<file path="src/rtl/gray_pkg.sv">
// Shared constants and helpers for the binary/Gray conversion pair.
package gray_pkg;

  localparam int unsigned GRAY_DEFAULT_WIDTH = 4;
  localparam int unsigned GRAY_MAX_WIDTH     = 32;

  // Narrower values are zero-extended, so the Gray MSB equals the binary MSB.
  function automatic logic [GRAY_MAX_WIDTH-1:0] bin2gray(input logic [GRAY_MAX_WIDTH-1:0] value);
    return value ^ (value >> 1);
  endfunction

  function automatic int unsigned popcount(input logic [GRAY_MAX_WIDTH-1:0] value);
    int unsigned cnt;
    cnt = 0;
    for (int i = 0; i < GRAY_MAX_WIDTH; i++) begin
      cnt += int'(value[i]);
    end
    return cnt;
  endfunction

endpackage

</file>
<file path="src/rtl/bin_gray_enc.sv">
// Combinational binary-to-Gray encoder, WIDTH bits wide.
module bin_gray_enc
  import gray_pkg::*;
#(
  parameter int unsigned WIDTH = GRAY_DEFAULT_WIDTH
) (
  input  logic [WIDTH-1:0] bin_i,
  output logic [WIDTH-1:0] gray_o
);

  always_comb begin
    gray_o = WIDTH'(bin2gray(GRAY_MAX_WIDTH'(bin_i)));
  end

endmodule

</file>
<file path="src/rtl/bin_gray_counter.sv">
// Registered up/down counter with a registered Gray-coded copy of the count.
// Define GRAY_STEP_CHECK_EN to build the sticky single-bit-step checker driving err_o.
module bin_gray_counter
  import gray_pkg::*;
#(
  parameter int unsigned WIDTH = GRAY_DEFAULT_WIDTH
) (
  input  logic             clk_i,
  input  logic             rst_i,
  input  logic             en_i,
  input  logic             up_i,
  input  logic             load_i,
  input  logic [WIDTH-1:0] load_bin_i,
  output logic [WIDTH-1:0] bin_o,
  output logic [WIDTH-1:0] gray_o,
  output logic             wrap_o,
  output logic             err_o
);

  logic [WIDTH-1:0] bin_q, bin_d;
  logic [WIDTH-1:0] gray_q, gray_d;
  logic             wrap_q, wrap_d;

  // Priority: load, then count, then hold.
  always_comb begin
    bin_d  = bin_q;
    wrap_d = 1'b0;
    if (load_i) begin
      bin_d = load_bin_i;
    end else if (en_i) begin
      if (up_i) begin
        bin_d  = bin_q + WIDTH'(1);
        wrap_d = &bin_q;
      end else begin
        bin_d  = bin_q - WIDTH'(1);
        wrap_d = ~|bin_q;
      end
    end
  end

  // Gray is encoded from the next binary value so both registers flip on the same edge.
  bin_gray_enc #(
    .WIDTH(WIDTH)
  ) u_enc (
    .bin_i (bin_d),
    .gray_o(gray_d)
  );

  always_ff @(posedge clk_i or posedge rst_i) begin
    if (rst_i) begin
      bin_q  <= '0;
      gray_q <= '0;
      wrap_q <= 1'b0;
    end else begin
      bin_q  <= bin_d;
      gray_q <= gray_d;
      wrap_q <= wrap_d;
    end
  end

  assign bin_o  = bin_q;
  assign gray_o = gray_q;
  assign wrap_o = wrap_q;

`ifdef GRAY_STEP_CHECK_EN
  logic [WIDTH-1:0] prev_gray_q;
  logic             step_q;
  logic             err_q, err_d;
  int unsigned      diff_bits;

  // Only updates caused by a count step are held to the one-bit rule.
  always_comb begin
    diff_bits = popcount(GRAY_MAX_WIDTH'(gray_q ^ prev_gray_q));
    err_d     = err_q | (step_q && (diff_bits != 1));
  end

  always_ff @(posedge clk_i or posedge rst_i) begin
    if (rst_i) begin
      prev_gray_q <= '0;
      step_q      <= 1'b0;
      err_q       <= 1'b0;
    end else begin
      prev_gray_q <= gray_q;
      step_q      <= en_i & ~load_i;
      err_q       <= err_d;
    end
  end

  assign err_o = err_q;
`else
  assign err_o = 1'b0;
`endif

endmodule

</file>
<file path="config.mk">
export PLATFORM = ihp-sg13g2
export DESIGN_NAME = bin_gray_counter
export DESIGN_NICKNAME = d
export VERILOG_FILES = /design/src/rtl/gray_pkg.sv /design/src/rtl/bin_gray_enc.sv /design/src/rtl/bin_gray_counter.sv
export SDC_FILE = /design/constraint.sdc
export NUM_CORES = 1
export LEC_CHECK = 0
export BUFFER_PORTS_ARGS = -buffer_cell sg13g2_buf_2
export CORE_AREA = 25 25 88 91
export DETAILED_ROUTE_END_ITERATION = 7
export DIE_AREA = 0 0 113 116
export HOLD_SLACK_MARGIN = 0.05
export PLACE_DENSITY = 0.37
export SLEW_MARGIN = 20
export SYNTH_ARGS = -nofsm -noshare
export SYNTH_HDL_FRONTEND = slang
export SYNTH_SLANG_ARGS = --single-unit
</file>
<file path="constraint.sdc">
create_clock -name clk_i -period 1.08 [get_ports clk_i]
set_input_delay 0.054 -clock clk_i [delete_from_list [all_inputs] [get_ports clk_i]]
set_output_delay 0.054 -clock clk_i [all_outputs]
set_load 0.01 [all_outputs]
</file>
* Yosys cells after proc, flatten, opt, wreduce, memory -nomap -nowiden *
Cells that the tools add are included.

cells by class
  $add $sub $neg = 2
  $mul = 0
  divide/modulo/power cells = 0
  order comparisons = 0
  eq/ne operators = 0
  shift-type cells = 0
  mux-type cells = 6
  bitwise gates (word level) = 1
  reductions and logical operators = 3

operators with widths
  cell                 count
  $mux 4               3
  $add 4x1->4 const B  1
  $reduce_and 4->1     1
  $reduce_or 4->1      1
  $sub 4x1->4 const B  1
  $xor 4x3->4          1
  $mux 1               3
  $logic_not 1->1      1

word-level totals
  flip-flop bits (word level) = 9
  bits in latches = 0
  bits in writable memories = 0
  bits in read-only memories = 0
  output and inout port bits = 10
  memories kept = 0

* Depth between registers and ports, before layout *
Gate-level depths: netlist of the first run.

  word-level depth = 5
  mapped depth = 5
  depth with buffers taken out = 5

* Cells and area by module *
Synthesis of the first run repeated with hierarchy kept, for this count alone.

second synthesis, totals
  cells, all modules = 39
  area, all modules = 767.5 µm²

by module, submodules not included
  module            instances  cells an instance  area an instance (µm²)
  bin_gray_counter  1          35                 716.7
  bin_gray_enc      1          4                  50.8

* Worst setup path after synthesis of the first run *
No wires, ideal clock.

  path type = reg2reg
  start = register bin_q[0] (netlist: bin_o[0])
  end = register gray_q[2] (netlist: gray_o[2])
  library setup time = 122 ps
  data arrival time = 847 ps
  slack = 111 ps
  cell stages (with the launch flop) = 6
  path buffers = 0
  cells stage by stage = dfrbpq_1 > and4_1 > o21ai_1 > xnor2_1 > xor2_1 > mux2_1

on the way
  longest elaborated chain between the ends = 5
  elaborated cells between the ends (all ways) = 6

ends and longest elaborated chain
  what                                        line                                            RTL
  start: declaration                          bin_gray_counter.sv:20                          logic [WIDTH-1:0] bin_q, bin_d;
  start signal: assignment                    bin_gray_counter.sv:55                          bin_q <= bin_d;
  $sub 4x1->4 or $add 4x1->4 (tied branches)  bin_gray_counter.sv:35, bin_gray_counter.sv:32
  $mux 4 *                                    bin_gray_counter.sv:31                          if (up_i) begin
  $mux 4 *                                    bin_gray_counter.sv:30                          end else if (en_i) begin
  $mux 4 *                                    bin_gray_counter.sv:28                          if (load_i) begin
  $xor 4x3->4 *                               gray_pkg.sv:9                                   return value ^ (value >> 1);
  via gray_d[2]                               bin_gray_counter.sv:21                          logic [WIDTH-1:0] gray_q, gray_d;
  end signal: assignment                      bin_gray_counter.sv:56                          gray_q <= gray_d;
  end: declaration                            bin_gray_counter.sv:21

Mark *: on every way through the listed nets, which the timed path passes. The rest lies on a longest branch.

* Worst setup path after layout of the first run *
Ends and elaborated chain as after synthesis.

==> results.yml, run 1 <==
status:
  status: "finished clean"
sta:
  fin_crit_sh: 0.915
  relSlewSlack: 0.911
  period_needed_ns: 0.988
  finalMaxSlewViolations: 0
  setup_ws_ns: 0.0918
  setup_tns_ns: 0
  setup_violations: 0
  tightest_slew_ns: 0.224
  finalHoldViolations: 0
  drv_fanout: 0
  fmax_ghz: 1.01
  rsz0062_at_grt: "false"
  skew_ns: 0.00300
  hold_ws_ns: 0.0958
floorplanning:
  start_util: 0.192
  nWellTaps: 0
  core_area_mm2: 0.00401
  num_rows: 17
  die_height_um: 116
  design.die.area_mm2: 0.0131
  ioPinCount: 19
  die_w_um: 113
cts:
  cts_made_buffers: 3
  clock_latency_ns: 0.15
  cts_tree: "built"
  clk_pin_slew_ns: 0.05
  cts_hold_buf: 0
  cts_sinks: 8
  htree_levels: 1
  root_buffer: "buf_2"
  clock_path_buffers: 2
routing:
  antenna_left: 0
  wl_metal4_um: 0
  via_per_inst: 5.29
  vias: 307
  metal2Wirelength_um: 857
  wirelength_um: 1630
  wl_per_cell_um: 28.2
  drc: 0
  wl_metal3_um: 777
  first_iter_violations: 13
  dr.pass1.iters: 2
worst_setup_path:
  worstPathMaxFanout: 7
  timing.rr.start: "bin_o[0]"
  rr_endpoint: "gray_o[2]"
  crit_end: "gray_o[2]"
  critPathRequiredTime_ns: 1.11
  critPathLaunch: "bin_o[0]"
  crit_path_end_kind: "flip-flop"
  path_class: "reg -> reg"
  startpoint_type: "flip-flop"
  crit_arrival_ns: 1.02
  reg2regPathDepth: 5
  regToRegSetupSlack_ns: 0.09
logic_synthesis:
  ys_ff_latch: 8
  syn_nets: 49
  syn_inst: 40
  yosysSeqAreaShare: 0.509
  synth.avg_cell_area_um2: 19.2
  ys_types: 16
  yosys_warnings: 1
  synth_area_um2: 769
placement:
  preCtsSetupSlack_ns: 0.0344
  placed_cell_area_um2: 894
  gp_congestion: 0.480
  io_buffers: 17
  place_inst: 54
power:
  cellLeakagePower_nw: 194
  peakVddDrop_uv: 4240
  total_power_mw: 0.782
  p_per_area_mw_per_mm2: 837
finish:
  antenna_cells: 0
  fin_cells: 58
  final_area_um2: 934
  drive_gt1_frac: 0.414
  syn2layout_area_growth_pct: 21.5
  final_common_cell: "buf_2"
  mostFrequentLayoutCells: "buf_2, xor2_1, dfrbpq_1"
  n_fill_cell: 293
  post-route-util: 0.233
  nets: 69
global_route:
  grt_pass1_wl_um: 2530
  antenna_found_initial: 0
  grt_max_degree: 9
  grtUsageTotal: 0.0189
  gr-total-overflow: 0
  grt_pass1_vias: 358
min_path:
  hold_path.class: "in -> reg"
flow_run:
  max-cap-violations: 0
[cell type report]
class,count,area [um^2],area share
sequential,8,397,0.425
tie,1,7.26,0.00777
clock buffer,3,27.2,0.0291
timing repair buffer,18,161,0.173
multi-input combinational,27,336,0.359
inverter,1,5.44,0.00583
[how the worst min path moves through the flow]
stage,start,depth (start not counted),endpoint,slack [ns]
after floorplan,en_i,2,wrap_o,0.14
after global placement,en_i,3,wrap_o,0.26
after detailed placement,en_i,3,wrap_o,0.26
after CTS,en_i,3,wrap_o,0.09
after global routing,en_i,3,wrap_o,0.10
final,en_i,3,wrap_o,0.1
[synth_stat cells]
library cell	n	area share
a21oi_1	1	0.012
nand2b_1	2	0.024
o21ai_1	4	0.047
nand2_1	4	0.038
and3_1	1	0.017
mux2_1	3	0.071
nor4_2	1	0.028
inv_1	1	0.0071
tielo	1	0.0094
buf_4	1	0.019
buf_1	2	0.019
dfrbpq_1	8	0.51
and4_1	1	0.019
nor3_1	1	0.012
xor2_1	5	0.094
xnor2_1	4	0.075
[cells by family (layout without fill, tap and decap cells)]
group,after synthesis,in the layout,share of synthesized area
flops,8,8,0.509
buf+inv,4,22,0.0448
xor+xnor,9,9,0.170
simple gates,10,10,0.137
compound gates,5,5,0.0590
other cells,1,1,0.00943
mux,3,3,0.0708
[registers in the layout (all words and copies together), names as in the netlist]
signal / flops
bin_o: 4
gray_o: 3
wrap_o: 1
[layer usage]
layer	up-vias	global-route usage	part of all wire
Metal1	173	-	-
Metal4	0	0	0
Metal3	0	0.0342	0.48
Metal5	-	0	0
Metal2	134	0.0418	0.52
[what timing repair did]
action | CTS | global route
gates resized for setup | 0 | 3
setup endpoints to repair | 0 | 3
setup buffers | 0 | 1
[worst max-delay path: stages, from the launching register on]
cell      delay [ns]
dfrbpq_2        0.23
and4_1          0.18
o21ai_1         0.09
xnor2_1         0.13
xor2_1          0.11
mux2_1          0.12
[power by group]
group / internal [mW] / switching (mW)
combinational: 0.0905 / 0.0754
clock: 0.0549 / 0.0615
sequential: 0.474 / 0.0266
Note: power is estimated with default switching activity, not from simulation.
==> run 2, diff against run 1 <==
- REMOVE_ABC_BUFFERS: not set -> 1
==> run 2 against run 1 <==
Against the previous run:
- sequential power hardly changed
- sequential share of layout area is 0.33 points lower
- setup slack worse by 0.0058 ns
- global-route usage is 0.23 points higher
- largest cell class unchanged
- first-iteration DRC count grew to 4.2 times the previous value
==> results.yml, run 2 (same netlist as run 1, synthesis figures left out) <==
status:
  status: "finished clean"
sta:
  rsz0062_at_grt: "true"
  finalMaxSlewViolations: 0
  finalHoldViolations: 0
  tightest_slew_ns: 0.224
  fmax_ghz: 1.01
  skew_ns: 0.00323
  setup_tns_ns: 0
  relSlewSlack: 0.910
  setup_violations: 0
  setup_ws_ns: 0.0859
  fin_crit_sh: 0.920
  period_needed_ns: 0.994
  drv_fanout: 0
finish:
  regArea_um2: 397
  multiInputGateArea_um2: 336
  mostFrequentLayoutCells: "buf_2, xor2_1, dfrbpq_1"
  syn2layout_area_growth_pct: 22.4
  antenna_cells: 0
  largest_register_ffs: 4
  drive_gt1_frac: 0.407
  n_fill_cell: 298
  nets: 70
  final_area_um2: 942
  final_common_cell: "buf_2"
global_route:
  metal3_usage: 0.0372
  grt_max_degree: 9
  grtUsageTotal: 0.0211
  grt_use_metal4: 0
  gr-total-overflow: 0
  grt_pass1_vias: 387
  gr-usage-metal2: 0.0482
  top_usage_layer: "Metal2"
  grt_pass1_wl_um: 2670
  antenna_found_initial: 0
cts:
  clk_pin_slew_ns: 0.05
  cts_hold_buf: 0
  cts_made_buffers: 3
  clock_latency_ns: 0.16
  clock_path_buffers: 2
  root_buffer: "buf_2"
  cts_tree: "built"
  cts_sinks: 8
  htree_levels: 1
worst_setup_path:
  startpoint_type: "flip-flop"
  critPathRequiredTime_ns: 1.12
  worstPathCellList: "and4_1, o21ai_1, xnor2_1, xor2_1, mux2_1"
  crit_path_end_kind: "flip-flop"
  max_stage_delay_ns: 0.23
  critical_path.slowest_cell: "dfrbpq_2"
  crit_arrival_ns: 1.04
  crit_buf_inv: 0
  worstPathMaxFanout: 7
  path_class: "reg -> reg"
  cp_top_family: "XOR/XNOR gates"
power:
  cellLeakagePower_nw: 193
  total_power_mw: 0.790
  peakVddDrop_uv: 2400
  p_per_area_mw_per_mm2: 839
routing:
  first_iter_violations: 55
  drc: 0
  wl_per_cell_um: 29.1
  antenna_left: 0
  vias: 313
  via_per_inst: 5.31
  wirelength_um: 1720
  dr.pass1.iters: 2
floorplanning:
  design.die.area_mm2: 0.0131
  start_util: 0.192
  core_area_mm2: 0.00401
  num_rows: 17
  nWellTaps: 0
  die_height_um: 116
  ioPinCount: 19
  die_w_um: 113
min_path:
  hold_path.class: "in -> reg"
placement:
  io_buffers: 17
  dp_hpwl_um: 1350
  placed_cell_area_um2: 894
  preCtsSetupSlack_ns: 0.0545
  gp_congestion: 0.482
flow_run:
  max-cap-violations: 0
[run 2: stage by stage]
stage	hold slack [ns]	std cells	util
after global routing	0.0856	59	0.235
after CTS	0.0858	57	0.230
after detailed placement	0.256	54	0.223
after global placement	0.261	54	0.223
final	0.0894	59	0.235
after floorplan	0.140	37	-
[run 2: worst paths after layout]
path,from,end,slack [ns],cells past startpoint
worst max-delay path,bin_o[0],gray_o[2],0.09,5
worst min-delay path,en_i,wrap_o,0.09,3
worst max register to register,bin_o[0],gray_o[2],0.09,5
worst min register to register,bin_o[3],wrap_o,0.35,2
max in group asynchronous,rst_i,wrap_o,0.77,2
min in group asynchronous,rst_i,bin_o[1],0.28,2
[run 2: metal layers]
layer	vias to the layer above	wire length [um]	share of wire
Metal1	174	-	-
Metal2	135	877	0.51
Metal3	4	820	0.48
Metal4	0	17	0.0099
Metal5	-	0	0
[run 2: worst reg2reg max path, stage delays in order, from the launching register on]
cell      delay (ns)
dfrbpq_2        0.23
and4_1          0.18
o21ai_1         0.09
xnor2_1         0.14
xor2_1          0.12
mux2_1          0.12
[run 2: cell type report]
cell class                      count  share of cell area
Multi-Input combinational cell     27               0.356
Timing Repair Buffer               19               0.179
Inverter                            1             0.00578
Clock buffer                        3              0.0289
Tie cell                            1             0.00771
Sequential cell                     8               0.422
[run 2: report_power, final]
group	internal [mW]	switching (mW)	total [mW]
Combinational	0.0922	0.0783	0.170
Clock	0.0549	0.0649	0.120
Sequential	0.474	0.0258	0.499
[run 2: what timing repair did]
action / in CTS / in global routing
endpoints found under the setup margin: 0 / 3
gates resized for setup: 0 / 3
setup buffers: 0 / 2
==> run 3, diff against run 2 <==
- SYNTH_HIERARCHICAL: not set -> 1
==> run 3 against run 2 <==
Against the previous run:
- final cell count increased by 19%
- non-clock buffer count is 10 higher
- maximum frequency is 4.1% lower
- register-to-register slack got worse by 0.04 ns
- setup slack got worse by 0.042 ns
- synthesized area fell by 0.24%
- power rose by 7.1%
- combinational power about the same
- final area rose by 9.8%
- sequential power increased by 9.8%
==> results.yml, run 3 <==
floorplanning:
  ioPinCount: 19
  die_height_um: 116
  core_area_mm2: 0.00401
  start_util: 0.191
  num_rows: 17
  nWellTaps: 0
  design.die.area_mm2: 0.0131
  die_w_um: 113
min_path:
  min_to: "wrap_o"
  min-delay-start: "en_i"
  hold_path.class: "in -> reg"
  hold_depth: 3
routing:
  wirelength_um: 1710
  via_per_inst: 4.67
  dr.pass1.iters: 4
  wl_per_cell_um: 24.5
  first_iter_violations: 15
  antenna_left: 0
  drc: 0
  vias: 327
global_route:
  grt_max_degree: 9
  grt_pass1_vias: 348
  grtUsageTotal: 0.0189
  grt_pass1_wl_um: 2480
  antenna_found_initial: 0
  gr-total-overflow: 0
worst_setup_path:
  crit_arrival_ns: 1.07
  critPathRequiredTime_ns: 1.11
  timing.rr.start: "bin_o[1]"
  reg2regPathDepth: 5
  worstPathMaxFanout: 5
  regToRegSetupSlack_ns: 0.04
  path_class: "reg -> reg"
  crit_path_end_kind: "flip-flop"
  startpoint_type: "flip-flop"
  rr_endpoint: "gray_o[2]"
cts:
  cts_made_buffers: 3
  htree_levels: 1
  clk_pin_slew_ns: 0.06
  cts_sinks: 9
  root_buffer: "buf_2"
  cts_tree: "built"
  clock_latency_ns: 0.16
  clock_path_buffers: 2
logic_synthesis:
  ys_types: 15
  yosys.area.top_type_share: 0.574
  synth.avg_cell_area_um2: 19.7
  yosys_warnings: 4
  yosysMostFrequentCell: "dfrbpq_1"
  ys_ff_latch: 9
  synthTopCellsByCount: "dfrbpq_1, o21ai_1, xor2_1"
  synth_area_leaders: "dfrbpq_1, xor2_1, o21ai_1"
  synth_area_um2: 767
  synth_ff_type: "dfrbpq_1"
  yosysSeqAreaShare: 0.574
  syn_inst: 39
  synth_area_leader_cell: "dfrbpq_1"
sta:
  period_needed_ns: 1.04
  fmax_ghz: 0.965
  finalHoldViolations: 0
  skew_ns: 0.00635
  tightest_slew_ns: 0.188
  finalMaxSlewViolations: 0
  fin_crit_sh: 0.960
  drv_fanout: 0
  setup_ws_ns: 0.0434
  setup_violations: 0
  setup_tns_ns: 0
  relSlewSlack: 0.925
  rsz0062_at_grt: "true"
finish:
  drive_gt1_frac: 0.357
  fin_cells: 70
  post-route-util: 0.258
  nets: 80
  mostFrequentLayoutCells: "buf_2, buf_1, dfrbpq_1"
  syn2layout_area_growth_pct: 34.8
  antenna_cells: 0
  final_common_cell: "buf_2"
power:
  cellLeakagePower_nw: 188
  peakVddDrop_uv: 4940
  p_per_area_mw_per_mm2: 818
flow_run:
  max-cap-violations: 0
placement:
  gp_congestion: 0.484
  place_inst: 55
  preCtsSetupSlack_ns: -0.00731
  io_buffers: 17
status:
  status: "finished clean"
run 3: changes by cell type in the layout (fill, tap and decap cells not counted), moves of 2 or more:
| cell | previous run | this run |
|---|---|---|
| buf_1 | 2 | 11 |
| inv_1 | 1 | 3 |
| mux2_1 | 3 | 1 |
| nand2b_1 | 2 | 0 |
run 3: worst max-delay path by stage:
stage | startpoint | endpoint | cells after the start
6_report | bin_o[1] | gray_o[2] | 5
5_1_grt | bin_o[0] | gray_o[2] | 5
4_1_cts | bin_o[2] | gray_o[2] | 5
3_5_place_dp | bin_o[0] | gray_o[2] | 5
3_3_place_gp | bin_o[0] | gray_o[2] | 5
2_1_floorplan | bin_o[0] | gray_o[2] | 5
run 3: final cells by class:
class | instances | area [um^2]
inverter | 2 | 10.9
timing repair buffer | 29 | 243
clock buffer | 3 | 27.2
multi-input combinational | 25 | 294
fill | 294 | 2980
tie | 1 | 7.26
clock inverter | 1 | 5.44
sequential | 9 | 446
run 3: critical path, stage by stage (launching register included):
cell and delay [ns]:
dfrbpq_2 0.22, and4_1 0.18, o21ai_1 0.08, xor2_1 0.10, o21ai_1 0.18, xor2_1 0.15
run 3: report_power, final:
group | internal (mW) | total, mW | switching (mW)
logic | 0.0894 | 0.169 | 0.0792
registers | 0.525 | 0.548 | 0.0224
clock network | 0.0579 | 0.130 | 0.0717
total | 0.673 | 0.846 | 0.173
run 3: stage by stage:
step	area, um^2	hold WS [ns]	power (mW)
after floorplan	753	0.112	0.623
after global placement	914	0.254	0.704
after detailed placement	914	0.251	0.702
after CTS	951	0.0812	0.833
after global routing	1030	0.0779	0.890
final	1030	0.0876	0.846
run 3: timing repair:
action,in CTS,in global routing
pin swaps,1,7
gates resized for setup,2,1
setup buffers,0,11
hold buffers,0,0
endpoints found under the setup margin,1,1
run 3: routing by layer:
| layer | vias to the layer above | routed length (um) | track usage |
|---|---|---|---|
| Metal5 | - | 0 | 0 |
| Metal4 | 0 | 0 | 0 |
| Metal3 | 0 | 723 | 0.0342 |
| Metal2 | 131 | 991 | 0.0418 |
| Metal1 | 196 | - | - |
run 3: kinds of logic (layout without fill, tap and decap cells):
group / count (synthesis) / after routing / share of synthesized area
buffers and inverters: 4 / 35 / 0.0331
AOI/OAI and AO/OA: 6 / 6 / 0.0709
DFF: 9 / 9 / 0.574
xor gates and xnor gates: 8 / 8 / 0.151
muxes: 1 / 1 / 0.0236
other: 1 / 1 / 0.00946
and+or+nand+nor: 10 / 10 / 0.137
